$ cat src/rtl/sine_dds_dac.sv
// Multi-channel sine DDS driving a serial DAC: per-channel phase accumulators, shared sine LUT, SPI-like shift/latch.
// Define SINE_DDS_PHASE_OFFSET_EN to take per-channel phase offsets from the phase_off port instead of even spacing.
module sine_dds_dac #(
  parameter int DATA_W   = 12,
  parameter int NCH      = 2,
  parameter int PHASE_W  = 16,
  parameter int LUT_AW   = 8,
  parameter int SCLK_DIV = 2
) (
  input  logic               clk,
  input  logic               rst,
  input  logic               en,
  input  logic [PHASE_W-1:0] phase_inc,
`ifdef SINE_DDS_PHASE_OFFSET_EN
  input  logic [NCH*PHASE_W-1:0] phase_off,
`endif
  output logic               sclk,
  output logic               si,
  output logic               not_ld,
  output logic               busy,
  output logic               frame_done,
  output logic [DATA_W-1:0]  pdata
);

  localparam int CHW = (NCH > 1) ? $clog2(NCH) : 1;
  localparam int DW  = $clog2(2 * SCLK_DIV + 1);
  localparam int BW  = $clog2(DATA_W + 1);

  localparam logic [2:0] S_IDLE  = 3'd0;
  localparam logic [2:0] S_LOAD  = 3'd1;
  localparam logic [2:0] S_SHIFT = 3'd2;
  localparam logic [2:0] S_LATCH = 3'd3;
  localparam logic [2:0] S_DONE  = 3'd4;

  localparam logic [DW-1:0]  HALF_LAST  = DW'(SCLK_DIV - 1);
  localparam logic [DW-1:0]  LATCH_LAST = DW'(2 * SCLK_DIV - 1);
  localparam logic [BW-1:0]  BIT_LAST   = BW'(DATA_W - 1);
  localparam logic [CHW-1:0] CH_LAST    = CHW'(NCH - 1);

  // Offset-binary sine table, rounded half away from zero, built at elaboration.
  logic [DATA_W-1:0] lut [2**LUT_AW];
  for (genvar k = 0; k < 2**LUT_AW; k++) begin : g_lut
    localparam real AMP  = 2.0 ** (DATA_W - 1) - 1.0;
    localparam real SR   = AMP * $sin(2.0 * 3.14159265358979323846 * k / (2.0 ** LUT_AW));
    localparam int  SV   = (SR >= 0.0) ? $rtoi(SR + 0.5) : -$rtoi(0.5 - SR);
    assign lut[k] = DATA_W'(SV + 2 ** (DATA_W - 1));
  end

  logic [PHASE_W-1:0] off [NCH];
  for (genvar c = 0; c < NCH; c++) begin : g_off
`ifdef SINE_DDS_PHASE_OFFSET_EN
    assign off[c] = phase_off[c*PHASE_W +: PHASE_W];
`else
    assign off[c] = PHASE_W'((64'(c) << PHASE_W) / NCH);
`endif
  end

  logic [2:0]         state_q, state_d;
  logic [CHW-1:0]     ch_q, ch_d;
  logic [DW-1:0]      div_q, div_d;
  logic [BW-1:0]      bit_q, bit_d;
  logic [DATA_W-1:0]  sh_q, sh_d;
  logic [DATA_W-1:0]  pdata_q, pdata_d;
  logic [PHASE_W-1:0] pinc_q, pinc_d;
  logic [PHASE_W-1:0] acc_q [NCH];
  logic [PHASE_W-1:0] acc_d [NCH];
  logic               sclk_q, sclk_d, si_q, si_d, not_ld_q, not_ld_d;
  logic               busy_q, busy_d, fd_q, fd_d;

  logic [PHASE_W-1:0] ph_sum;
  logic [LUT_AW-1:0]  lut_addr;
  logic [DATA_W-1:0]  lut_word;

  assign ph_sum   = acc_q[ch_q] + off[ch_q];
  assign lut_addr = LUT_AW'(ph_sum >> (PHASE_W - LUT_AW));
  assign lut_word = lut[lut_addr];

  always_comb begin
    state_d  = state_q;
    ch_d     = ch_q;
    div_d    = div_q;
    bit_d    = bit_q;
    sh_d     = sh_q;
    pdata_d  = pdata_q;
    pinc_d   = pinc_q;
    acc_d    = acc_q;
    sclk_d   = sclk_q;
    si_d     = si_q;
    not_ld_d = not_ld_q;
    fd_d     = 1'b0;
    case (state_q)
      S_IDLE: begin
        if (en) begin
          state_d = S_LOAD;
          ch_d    = '0;
          pinc_d  = phase_inc;
        end
      end
      S_LOAD: begin
        pdata_d = lut_word;
        sh_d    = lut_word;
        si_d    = lut_word[DATA_W-1];
        sclk_d  = 1'b0;
        div_d   = '0;
        bit_d   = '0;
        state_d = S_SHIFT;
      end
      S_SHIFT: begin
        div_d = div_q + 1'b1;
        if (div_q == HALF_LAST) begin
          div_d  = '0;
          sclk_d = ~sclk_q;
          // Data advances only on the falling edge so it is settled at the next rise.
          if (sclk_q) begin
            if (bit_q == BIT_LAST) begin
              state_d  = S_LATCH;
              si_d     = 1'b0;
              not_ld_d = 1'b0;
            end else begin
              bit_d = bit_q + 1'b1;
              sh_d  = sh_q << 1;
              si_d  = sh_d[DATA_W-1];
            end
          end
        end
      end
      S_LATCH: begin
        div_d = div_q + 1'b1;
        if (div_q == LATCH_LAST) begin
          div_d    = '0;
          not_ld_d = 1'b1;
          if (ch_q == CH_LAST) begin
            state_d = S_DONE;
            fd_d    = 1'b1;
          end else begin
            ch_d    = ch_q + 1'b1;
            state_d = S_LOAD;
          end
        end
      end
      S_DONE: begin
        for (int c = 0; c < NCH; c++) acc_d[c] = acc_q[c] + pinc_q;
        ch_d = '0;
        // Chain straight into the next frame so there is no idle gap while enabled.
        if (en) begin
          state_d = S_LOAD;
          pinc_d  = phase_inc;
        end else begin
          state_d = S_IDLE;
        end
      end
      default: state_d = S_IDLE;
    endcase
    busy_d = (state_d != S_IDLE);
  end

  always_ff @(posedge clk or posedge rst) begin
    if (rst) begin
      state_q  <= S_IDLE;
      ch_q     <= '0;
      div_q    <= '0;
      bit_q    <= '0;
      sh_q     <= '0;
      pdata_q  <= '0;
      pinc_q   <= '0;
      for (int c = 0; c < NCH; c++) acc_q[c] <= '0;
      sclk_q   <= 1'b0;
      si_q     <= 1'b0;
      not_ld_q <= 1'b1;
      busy_q   <= 1'b0;
      fd_q     <= 1'b0;
    end else begin
      state_q  <= state_d;
      ch_q     <= ch_d;
      div_q    <= div_d;
      bit_q    <= bit_d;
      sh_q     <= sh_d;
      pdata_q  <= pdata_d;
      pinc_q   <= pinc_d;
      for (int c = 0; c < NCH; c++) acc_q[c] <= acc_d[c];
      sclk_q   <= sclk_d;
      si_q     <= si_d;
      not_ld_q <= not_ld_d;
      busy_q   <= busy_d;
      fd_q     <= fd_d;
    end
  end

  assign sclk       = sclk_q;
  assign si         = si_q;
  assign not_ld     = not_ld_q;
  assign busy       = busy_q;
  assign frame_done = fd_q;
  assign pdata      = pdata_q;

endmodule

$ cat config.mk
export PLATFORM = asap7
export DESIGN_NAME = sine_dds_dac
export DESIGN_NICKNAME = d
export VERILOG_FILES = /design/src/rtl/sine_dds_dac.sv
export SDC_FILE = /design/constraint.sdc
export NUM_CORES = 1
export LEC_CHECK = 0
export ABC_AREA = 1
export BUFFER_PORTS_ARGS = -buffer_cell BUFx4_ASAP7_75t_R
export CAP_MARGIN = 20
export CORE_AREA = 1 1 23.9 24.1
export CORNER = TC
export CTS_CLUSTER_DIAMETER = 30
export DETAILED_ROUTE_END_ITERATION = 10
export DIE_AREA = 0 0 24.9 25.1
export REMOVE_ABC_BUFFERS = 1
export SLEW_MARGIN = 0
export SYNTH_ARGS = -nofsm -noshare
export SYNTH_HDL_FRONTEND = slang
export SYNTH_SLANG_ARGS = --single-unit
$ cat constraint.sdc
# times in ps, capacitances in fF
create_clock -name clk -period 370 [get_ports clk]
set_input_delay 37 -clock clk [delete_from_list [all_inputs] [get_ports clk]]
set_output_delay 37 -clock clk [all_outputs]
set_load 5 [all_outputs]
# Word level (Yosys, flattened, before mapping)
# Memories as Yosys holds them, arrays and structs flattened.
# Index checks and enable logic that the tools add are counted.
[classes] n_addsub=6 magnitude_cmp=2 eq_ne=13 n_mux=45 bitwise=3 reduce_logical=13
[op_table] op="2-to-1 mux 16 bit" count=6
[op_table] op="adder 16 bit" count=3
[op_table] op="2-to-1 mux 11 bit" count=3
[op_table] op="2-to-1 mux 12 bit" count=2
[op_table] op="2-to-1 mux 3 bit" count=8
[op_table] op="one-hot mux 11 bit (2 select lines)" count=1
[op_table] op="2-to-1 mux 1 bit" count=15
[op_table] op="one-hot mux 3 bit (5 select lines)" count=1
[op_table] op="2-to-1 mux 4 bit" count=3
[op_table] op="!= test 2 bit (second input constant)" count=6
[op_table] op="== test 3 x 2 -> 1 bit (second input constant)" count=3
[op_table] op=">= comparator 9 bit (second input constant)" count=1
[op_table] op="NOT 8 -> 9 bit" count=1
[op_table] op="one-hot mux 3 bit (3 select lines)" count=1
[op_table] op="nonzero test 3 bit" count=3
[op_table] op="one-hot mux 4 bit (2 select lines)" count=1
[op_table] op="== test 3 x 1 -> 1 bit (second input constant)" count=2
[op_table] op="one-hot mux 1 bit (2 select lines)" count=3
[op_table] op="AND reduction 3 bit" count=2
[op_table] op="AND reduction 5 bit" count=1
[op_table] op="adder 4 x 1 -> 4 bit (second input constant)" count=1
[op_table] op="== test 4 bit (second input constant)" count=1
[op_table] op="AND reduction 2 bit" count=2
[op_table] op="AND reduction 4 bit" count=1
[op_table] op="10 further kinds" count=11
[totals] ff_bits=87 romBits=3072 output_inout_bits=17 elab_cells=97 n_memories=1
[mem_list] name="(name not given)" depth=256 width=12 read_ports=1 rd_clocked_by_memory_dff=0 wr=0 line_no="76" rtl="assign lut_word = lut[lut_addr];"

# Logic depth before layout (Yosys ltp)
# Gate-level depths: netlist of run 1.
[depth] ltp_word=10 mapped_depth=14

# Worst setup path before layout of run 1
# No wires, ideal clock.
[synth_path] path_type="reg2reg" from="register ch_q" to="register pdata_q[9] (netlist: pdata[9])" setup_time_ps=27.3 arrival_time_ps=347.6 t_required_ps=342.7 slack_ps=-4.8 path_stages_with_launch=15 path_buffers=2 synth_period_minus_slack_ps=374.8 path_cell_list="DFFASRHQNx1 > BUFx6f > NAND2x1 > NAND2x1 > BUFx6f > AOI21x1 > INVx1 > AO21x2 > NAND2x1 > NAND2x1 > NAND2x1 > NOR2x1 > AOI21x1 > OAI21x1 > OAI21x1"
[synth_via] elab_chain_len=9
[synth_lines] element="from (decl)" line_no="59" rtl="logic [CHW-1:0] ch_q, ch_d;"
[synth_lines] element="from (signal assigned)" line_no="174" rtl="ch_q <= ch_d;"
[synth_lines] element="NOT 1 -> 2 bit (not written as such) *" line_no="74" rtl="assign ph_sum = acc_q[ch_q] + off[ch_q];"
[synth_lines] element="2-to-1 mux 16 bit (not written as such) (3 in series)" line_no="74"
[synth_lines] element="adder 16 bit *" line_no="74"
[synth_lines] element="NOT 8 -> 9 bit (not written as such) *" line_no="76"
[synth_lines] element="memory read (256 x 12 bit) *"
[synth_lines] element="2-to-1 mux 12 bit (not written as such) * (2 in series)" line_no="76"
[synth_lines] element="to (signal assigned)" line_no="178" rtl="pdata_q <= pdata_d;"
[synth_lines] element="to (decl)" line_no="63" rtl="logic [DATA_W-1:0] pdata_q, pdata_d;"
# Mark *: on every way between the ends. The rest lies on a longest branch, timed or not. The select of a mux whose other input is x is not followed.
# A chain may end at the register's enable or synchronous reset.

# Final worst setup path of run 1
[layout_path] from="register ch_q" to="register sh_q[2]"
[layout_via] elab_chain_len=10
[layout_lines] element="NOT 1 -> 2 bit (not written as such) *" line_no="74"
[layout_lines] element="2-to-1 mux 16 bit (not written as such) (3 in series)" line_no="74"
[layout_lines] element="adder 16 bit *" line_no="74"
[layout_lines] element="NOT 8 -> 9 bit (not written as such) *" line_no="76"
[layout_lines] element="memory read (256 x 12 bit) *"
[layout_lines] element="2-to-1 mux 12 bit (not written as such) * (2 in series)" line_no="76"
[layout_lines] element="one-hot mux 11 bit (2 select lines) *" line_no="91" rtl="case (state_q)"
[layout_lines] element="to (signal assigned)" line_no="163" rtl="sh_q <= '0;"
[layout_lines] element="to (signal assigned)" line_no="177" rtl="sh_q <= sh_d;"
[layout_lines] element="to (decl)" line_no="62" rtl="logic [DATA_W-1:0] sh_q, sh_d;"
# Marks and branches as above.

==> metrics.md, run 1 <==
| Metric | Value |
|---|---|
| Status | `finished with violations` |
| Failing checks | `negative setup slack` |
| Sink Count | `86` |
| Clk Latency, worst-skew pair | `58 ps` |
| Ranking of synthesized cells by area | `DFFASRHQNx1 (25%), AO21x1 (11%), NOR2x1 (9.6%)` |
| Slowest-stage cell, CP | `DFFASRHQNx1` |
| Worst Path Max Fanout | `6` |
| CP arrival | `422 ps` |
| WP data required | `409 ps` |
| Maximum vdd ir drop | `5100 µV` |
| Power Density | `22900 nW/µm²` |
| Final Worst Setup Slack | `-13.2 ps` |
| Area Growth Syn to Fin | `25.9%` |
| Setup TNS | `-86.4 ps` |
| DR DRC count | `0` |
| Clock Path Buffers | `2` |
| Final HPWL DP | `2640 µm` |
| Number of buffers and inverters on the critical path | `4` |
| # rows | `85` |
| I/O pin total | `36` |
| Static leakage | `151 nW` |
| Slew Limit Headroom | `0.567` |
| Mapped Area | `129 µm²` |
| Vias | `10700` |
| FF+latch count, synth | `86` |
| CP most frequent cell | `NAND2x1` |
| Full die area | `625 µm²` |
| Root buffer cell | `BUFx8` |
| Initial Utilization | `0.247` |
| Tcrit/Tclk final | `1.04` |
| Max-cap violations | `0` |
| Clock transition at path regs | `18 ps` |
| Unrepaired setup endpoints after global routing | `yes` |
| Die H | `25.1 µm` |
| Seq/Total Area, Yosys | `0.252` |
| Syn avg cell area | `0.116 µm²` |
| DRT Pass-1 Iters | `4` |
| Initial DRC count | `189` |
| Total power | `3.74 mW` |
| First-pass GRT wire length | `5170 µm` |
| Die X | `24.9 µm` |
| Reg2reg setup slack | `-13 ps` |
| Critical path's top delay family | `buffers and inverters` |
| GRT Util Overall | `0.0648` |
| Synth area leader | `DFFASRHQNx1` |
| Post-route ant nets | `0` |
| Largest net degree at the start of global routing | `57` |
| Crit path cell chain | `BUFx3 -> BUFx6f -> NAND2x1 -> OAI21x1 -> BUFx3 -> NOR2x2 -> BUFx3 -> OAI21x1 -> AO21x1 -> AO21x1 -> NAND2x1 -> NAND2x1 -> NAND2x1 -> NOR2x1 -> OAI21x1` |
| Post-synthesis cell type count | `37` |
| CTS tree | `built` |
| Share of cells above drive strength 1 | `0.346` |
| # nets final | `1419` |
| Slew Limit Fails | `0` |
| Worst-Margin Slew | `139 ps` |
| Final setup fails | `16` |
| Final hold vios | `0` |
| Via/cell ratio | `6.80` |
| Post-synth top area share | `0.252` |
| Number of CTS-inserted buffers | `9` |
| Critical Path End Type | `register` |
| Critical Setup Path Class | `reg2reg` |
| IO buf count | `35` |
| Fin Clk Skew | `3.81 ps` |
| Post-layout minimum cycle time | `383 ps` |
| Remaining Overflow, GRT | `0` |
| Fmax | `2.61 GHz` |
| Slowest stage delay, CP | `56 ps` |
| Synth warn | `1` |
| Critical Path Source Type | `register` |
| Vias in the first global route | `9797` |
| Gate Count Post-Synth | `1115` |
| GP Congestion | `0.641` |
| Hold buffer count at cts | `0` |
| Core ar. | `524 µm²` |
| Routed wire length | `3350 µm` |
| Top_reg_cell synth | `DFFASRHQNx1` |
| DR WL/cell | `2.13 µm` |
| Async SR Flop Fraction | `1.00` |
| HP Class | `in2async` |
| # diodes | `0` |
| H-Tree Level Count | `3` |
==> logic make-up after synthesis <==
| logic type | Yosys count | synth area share |
|---|---|---|
| adder cells (fa/ha/maj) | 4 | 0.00518 |
| AND/OR/NAND/NOR | 414 | 0.296 |
| other | 1 | 0.000338 |
| buffers and inverters | 181 | 0.0787 |
| flip-flops | 86 | 0.252 |
| XOR/XNOR | 50 | 0.0620 |
| AO/OA/AOI/OAI | 379 | 0.306 |
==> area by class of cell <==
cell class	instances	area (µm²)
clock buffers	12	2.00
clock inverters	4	0.365
fillers	2402	361
inverters	129	6.01
multi-input cells	847	88.7
flip-flops and latches	86	32.6
well taps	170	4.96
tie cells	86	3.76
repair buffers	239	24.5
==> power breakdown <==
group          internal (mW)  switching [mW]
combinational           1.41            1.66
sequential             0.361          0.0936
clock                  0.109           0.106
total                   1.88            1.86
==> timing repair <==
action,in CTS,in global routing
endpoints found under the setup margin,22,23
resized for setup,58,22
setup buffers,28,11
gates cloned,4,0
pin swaps,14,49
==> worst paths after layout <==
check	endpoint	depth (start not counted)	from
min	bit_q[0]	2	rst
min reg2reg	pdata[5]	1	pdata[5]
max reg2reg	sh_q[2]	15	ch_q
max	sh_q[2]	15	ch_q
min in group clk	pinc_q[10]	2	phase_inc[10]
max in group asynchronous	acc_q[8]	3	rst
==> registers in the layout, summed over array words and instances (netlist names) <==
register and flops:
acc_q 32, pinc_q 16, div_q 3, pdata 12
busy 1, si 1, ch_q 1, frame_done 1
sclk 1, bit_q 4, sh_q 11, not_ld 1
state_q 2
==> placed cells by master (no fill, tap or decap), types with 4 or more instances in the layout <==
cell / instances
BUFx3: 162
INVx2: 20
AOI21x1: 71
TIEHIx1: 86
OA21x2: 44
NAND3x1: 12
NOR3x1: 6
BUFx4f: 4
OR2x2: 13
AND3x1: 29
NOR2x2: 16
NOR2x1: 130
AO21x1: 154
NAND2x1: 110
XOR2x2: 48
BUFx8: 11
OAI21x1: 84
BUFx12f: 6
AND2x2: 45
OA211x2: 4
BUFx6f: 32
INVx1: 107
BUFx4: 35
AO221x1: 5
OR3x1: 17
NAND2x2: 29
DFFASRHQNx1: 86
==> cells in the mapped netlist, types with 7 or more instances <==
| library cell | n |
|---|---|
| AO21x1 | 156 |
| INVx1 | 121 |
| NOR2x1 | 142 |
| DFFASRHQNx1 | 86 |
| BUFx6f | 7 |
| NAND3x1 | 12 |
| AOI21x1 | 71 |
| INVx2 | 8 |
| OR2x2 | 13 |
| AND2x2 | 48 |
| OR3x1 | 17 |
| NAND2x2 | 7 |
| OA21x2 | 44 |
| NAND2x1 | 132 |
| XOR2x2 | 48 |
| AND3x1 | 29 |
| BUFx2 | 39 |
| OAI21x1 | 84 |
==> per-layer routing <==
layer | vias up | routed length (µm) | track usage
M7 | - | 0 | 0
M6 | 0 | 0 | 0
M5 | 0 | 72 | 0.0133
M4 | 74 | 249 | 0.0155
M3 | 553 | 1730 | 0.136
M2 | 5944 | 1290 | 0.149
M1 | 4125 | - | -
==> worst reg2reg max path: stages, from the launching register on <==
cell,delay (ps)
DFFASRHQNx1,56
BUFx3,27
BUFx6f,23
NAND2x1,20
OAI21x1,24
BUFx3,28
NOR2x2,21
BUFx3,26
OAI21x1,12
AO21x1,27
AO21x1,26
NAND2x1,16
NAND2x1,14
NAND2x1,17
NOR2x1,13
OAI21x1,14
==> stage by stage <==
| step | instance area (µm²) | hold slack (ps) | util | instances | setup slack (ps) |
|---|---|---|---|---|---|
| 4_1_cts | 161 | 1.96 | 0.307 | 1564 | -10.6 |
| 3_3_place_gp | 153 | 57.0 | 0.292 | 1517 | -23.8 |
| 2_1_floorplan | 129 | 44.9 | - | 1148 | -295 |
| 5_1_grt | 163 | 1.44 | 0.311 | 1573 | -22.2 |
| 3_5_place_dp | 153 | 57.9 | 0.292 | 1517 | -27.5 |
| 6_report | 163 | 4.60 | 0.311 | 1573 | -13.2 |
Power figures use the tool's default switching activity.
==> run 2, diff against run 1 <==
--- a/config.mk
+++ b/config.mk
@@ -5,14 +5,13 @@
 export SDC_FILE = /design/constraint.sdc
 export NUM_CORES = 1
 export LEC_CHECK = 0
-export ABC_AREA = 1
 export BUFFER_PORTS_ARGS = -buffer_cell BUFx4_ASAP7_75t_R
 export CAP_MARGIN = 20
-export CORE_AREA = 1 1 23.9 24.1
+export CORE_AREA = 1 1 24.1 24.3
 export CORNER = TC
 export CTS_CLUSTER_DIAMETER = 30
 export DETAILED_ROUTE_END_ITERATION = 10
-export DIE_AREA = 0 0 24.9 25.1
+export DIE_AREA = 0 0 25.1 25.3
 export REMOVE_ABC_BUFFERS = 1
 export SLEW_MARGIN = 0
 export SYNTH_ARGS = -nofsm -noshare
==> run 2 against run 1 <==
Compared with the run above: the flow still finishes with violations (negative setup slack); die area up 1.6%; clock-buffer cell count down 1; setup slack worse by 47 ps; first-iteration DRC count up 65%; cell count down 3.0%; synthesized cell count down 5.6%; sequential cell count unchanged; via count up 10%; critical path depth down 3; combinational power up 9.1%; fmax down 11%; non-clock buffer count up 60; largest cell class unchanged.
==> metrics.md, run 2 <==
| Metric | Value |
|---|---|
| Clk Latency, worst-skew pair | `59 ps` |
| DR WL/cell | `2.45 µm` |
| Final Worst Setup Slack | `-59.9 ps` |
| Top_reg_cell synth | `DFFASRHQNx1` |
| Status | `finished with violations` |
| Via/cell ratio | `7.73` |
| # rows | `86` |
| Most common cell in the netlist | `AO21x1` |
| Post-Place Worst Slack | `-54.7 ps` |
| Final hold vios | `0` |
| Largest net degree at the start of global routing | `57` |
| Max reg flops | `32` |
| Clock Path Buffers | `2` |
| Tcrit/Tclk final | `1.16` |
| Ranking of synthesized cells by area | `DFFASRHQNx1 (25%), OA21x2 (7.2%), AO21x1 (6.8%)` |
| Hold Slack | `9.29 ps` |
| Share of cells above drive strength 1 | `0.511` |
| Clock transition at path regs | `18 ps` |
| # diodes | `0` |
| WP data required | `407 ps` |
| Async SR Flop Fraction | `1.00` |
| R2R cell count | `12` |
| Maximum vdd ir drop | `6350 µV` |
| Power Density | `23900 nW/µm²` |
| FF+latch count, synth | `86` |
| Gate Count Post-Synth | `1053` |
| HP Class | `in2reg` |
| Vias | `11800` |
| GP Congestion | `0.625` |
| Mapped Area | `132 µm²` |
| Slew Limit Headroom | `0.433` |
| IO buf count | `35` |
| Post-synth top area share | `0.248` |
| Most frequent cells in the layout | `BUFx3 (188), AO21x1 (100), OA21x2 (93)` |
| Slowest stage delay, CP | `79 ps` |
| Area Growth Syn to Fin | `27.1%` |
| Post-route ant nets | `0` |
| Die X | `25.1 µm` |
| Critical Path Source Type | `register` |
| Initial Utilization | `0.246` |
| Hold path cells | `2` |
| Post-synthesis cell type count | `41` |
| Sink Count | `86` |
| Critical Setup Path Class | `reg2reg` |
| Synth area leader | `DFFASRHQNx1` |
| Max-cap violations | `0` |
| DRT Pass-1 Iters | `4` |
| M4 WL | `383 µm` |
| M3 wire len | `1830 µm` |
| # nets final | `1370` |
| Fillers | `2417` |
| Initial DRC count | `311` |
| Seq/Total Area, Yosys | `0.248` |
| Slew Limit Fails | `0` |
| Fin Clk Skew | `5.32 ps` |
| Routed wire length | `3730 µm` |
| Synth top cells by count | `AO21x1 (102), OA21x2 (93), BUFx2 (91)` |
| WL M2 | `1450 µm` |
| Fmax | `2.33 GHz` |
| Dpl cell area | `159 µm²` |
| CP arrival | `467 ps` |
| CTS tree | `built` |
| FF/Latch Area | `32.6 µm²` |
| GRT Util Overall | `0.0683` |
| Syn avg cell area | `0.125 µm²` |
| I/O pin total | `36` |
| Crit path cell chain | `INVx2 -> BUFx6f -> BUFx6f -> AO21x2 -> BUFx6f -> AO21x1 -> OA211x2 -> OA21x2 -> OA21x2 -> OA211x2 -> OR3x1 -> AOI22x1` |
| Post-route cell area | `167 µm²` |
| Vias in the first global route | `10100` |
| Critical Path End Type | `register` |
| Worst-Margin Slew | `182 ps` |
| CP most frequent cell | `BUFx6f` |
| Number of CTS-inserted buffers | `9` |
| DR DRC count | `0` |
| Post-layout minimum cycle time | `430 ps` |
| Final HPWL DP | `2700 µm` |
| First-pass GRT wire length | `5570 µm` |
| Most common library cell in the layout ignoring fill and taps | `BUFx3` |
| Root buffer cell | `BUFx8` |
| Remaining Overflow, GRT | `0` |
| H-Tree Level Count | `3` |
| Reg with most FFs | `acc_q` |
| Slowest-stage cell, CP | `DFFASRHQNx1` |
| Die H | `25.3 µm` |
| Area of the multi-input gates | `90.2 µm²` |
| Full die area | `635 µm²` |
| Synth warn | `1` |
| Final setup fails | `30` |
| Worst Path Max Fanout | `7` |
| Failing checks | `negative setup slack` |
| Static leakage | `168 nW` |
| Core ar. | `535 µm²` |
| Unrepaired setup endpoints after global routing | `yes` |
[run 2: what timing repair did]
| action | in CTS | in global routing |
|---|---|---|
| endpoints found under the setup margin | 30 | 33 |
| cloned | 8 | 2 |
| pin swaps | 58 | 44 |
| setup buffers | 23 | 11 |
| resized for setup | 43 | 29 |
| hold buffers | 0 | 0 |
[run 2: per-stage QoR]
| step | setup TNS [ps] | total power [mW] | utilization | std cells |
|---|---|---|---|---|
| after CTS | -1080 | 3.90 | 0.309 | 1513 |
| after floorplan | -4787 | 2.61 | - | 1038 |
| after detailed placement | -1202 | 3.55 | 0.296 | 1466 |
| after global placement | -1136 | 3.55 | 0.296 | 1466 |
| after global routing | -1480 | 4.12 | 0.313 | 1526 |
| final | -1220 | 4.01 | 0.313 | 1526 |
[run 2: cells by family (layout without fill, tap and decap cells)]
family / count (synthesis) / in the layout / share of synthesized area
adder cells (fa/ha/maj): 27 / 27 / 0.0280
buffers and inverters: 152 / 367 / 0.0746
XOR/XNOR: 66 / 66 / 0.0804
other: 1 / 86 / 0.000332
flip-flops: 86 / 86 / 0.248
AND/OR/NAND/NOR: 330 / 330 / 0.226
AO/OA/AOI/OAI: 391 / 392 / 0.343
[run 2: metal layers]
metal,vias up,GRT usage,part of all wire
M5,2,0.0124,0.020
M6,0,0,0
M4,76,0.0154,0.10
M1,4297,-,-
M7,-,0,0
M3,820,0.138,0.49
M2,6594,0.165,0.39
[run 2: critical path: cells and delay by family (launching register included)]
| kind | cells | cell delay [ps] |
|---|---|---|
| AOI/OAI and AO/OA | 7 | 193 |
| and+or+nand+nor | 1 | 34 |
| buffers and inverters | 4 | 99 |
| DFF | 1 | 79 |
[run 2: path summary, 6_finish.rpt]
check / startpoint / to / slack, ps
min in group asynchronous: rst / pinc_q[5] / 18
setup / recovery: ch_q / sh_q[3] / -60
hold reg to reg: sh_q[5] / sh_q[5] / 57
hold / removal: phase_inc[5] / pinc_q[5] / 9
setup reg to reg: ch_q / sh_q[3] / -60
max in group asynchronous: rst / pinc_q[13] / 245
[run 2: power by group]
part / total (mW) / internal (mW) / switching (mW)
sequential: 0.455 / 0.368 / 0.0868
clock: 0.205 / 0.100 / 0.105
combinational: 3.35 / 1.75 / 1.59
[run 2: area by class of cell]
| class | instances | share of cell area |
|---|---|---|
| Clock buffer | 11 | 0.0109 |
| Tie cell | 86 | 0.0225 |
| Inverter | 52 | 0.0141 |
| Sequential cell | 86 | 0.195 |
| Multi-Input combinational cell | 815 | 0.539 |
| Tap cell | 172 | 0.0300 |
| Timing Repair Buffer | 299 | 0.186 |
| Clock inverter | 5 | 0.00244 |
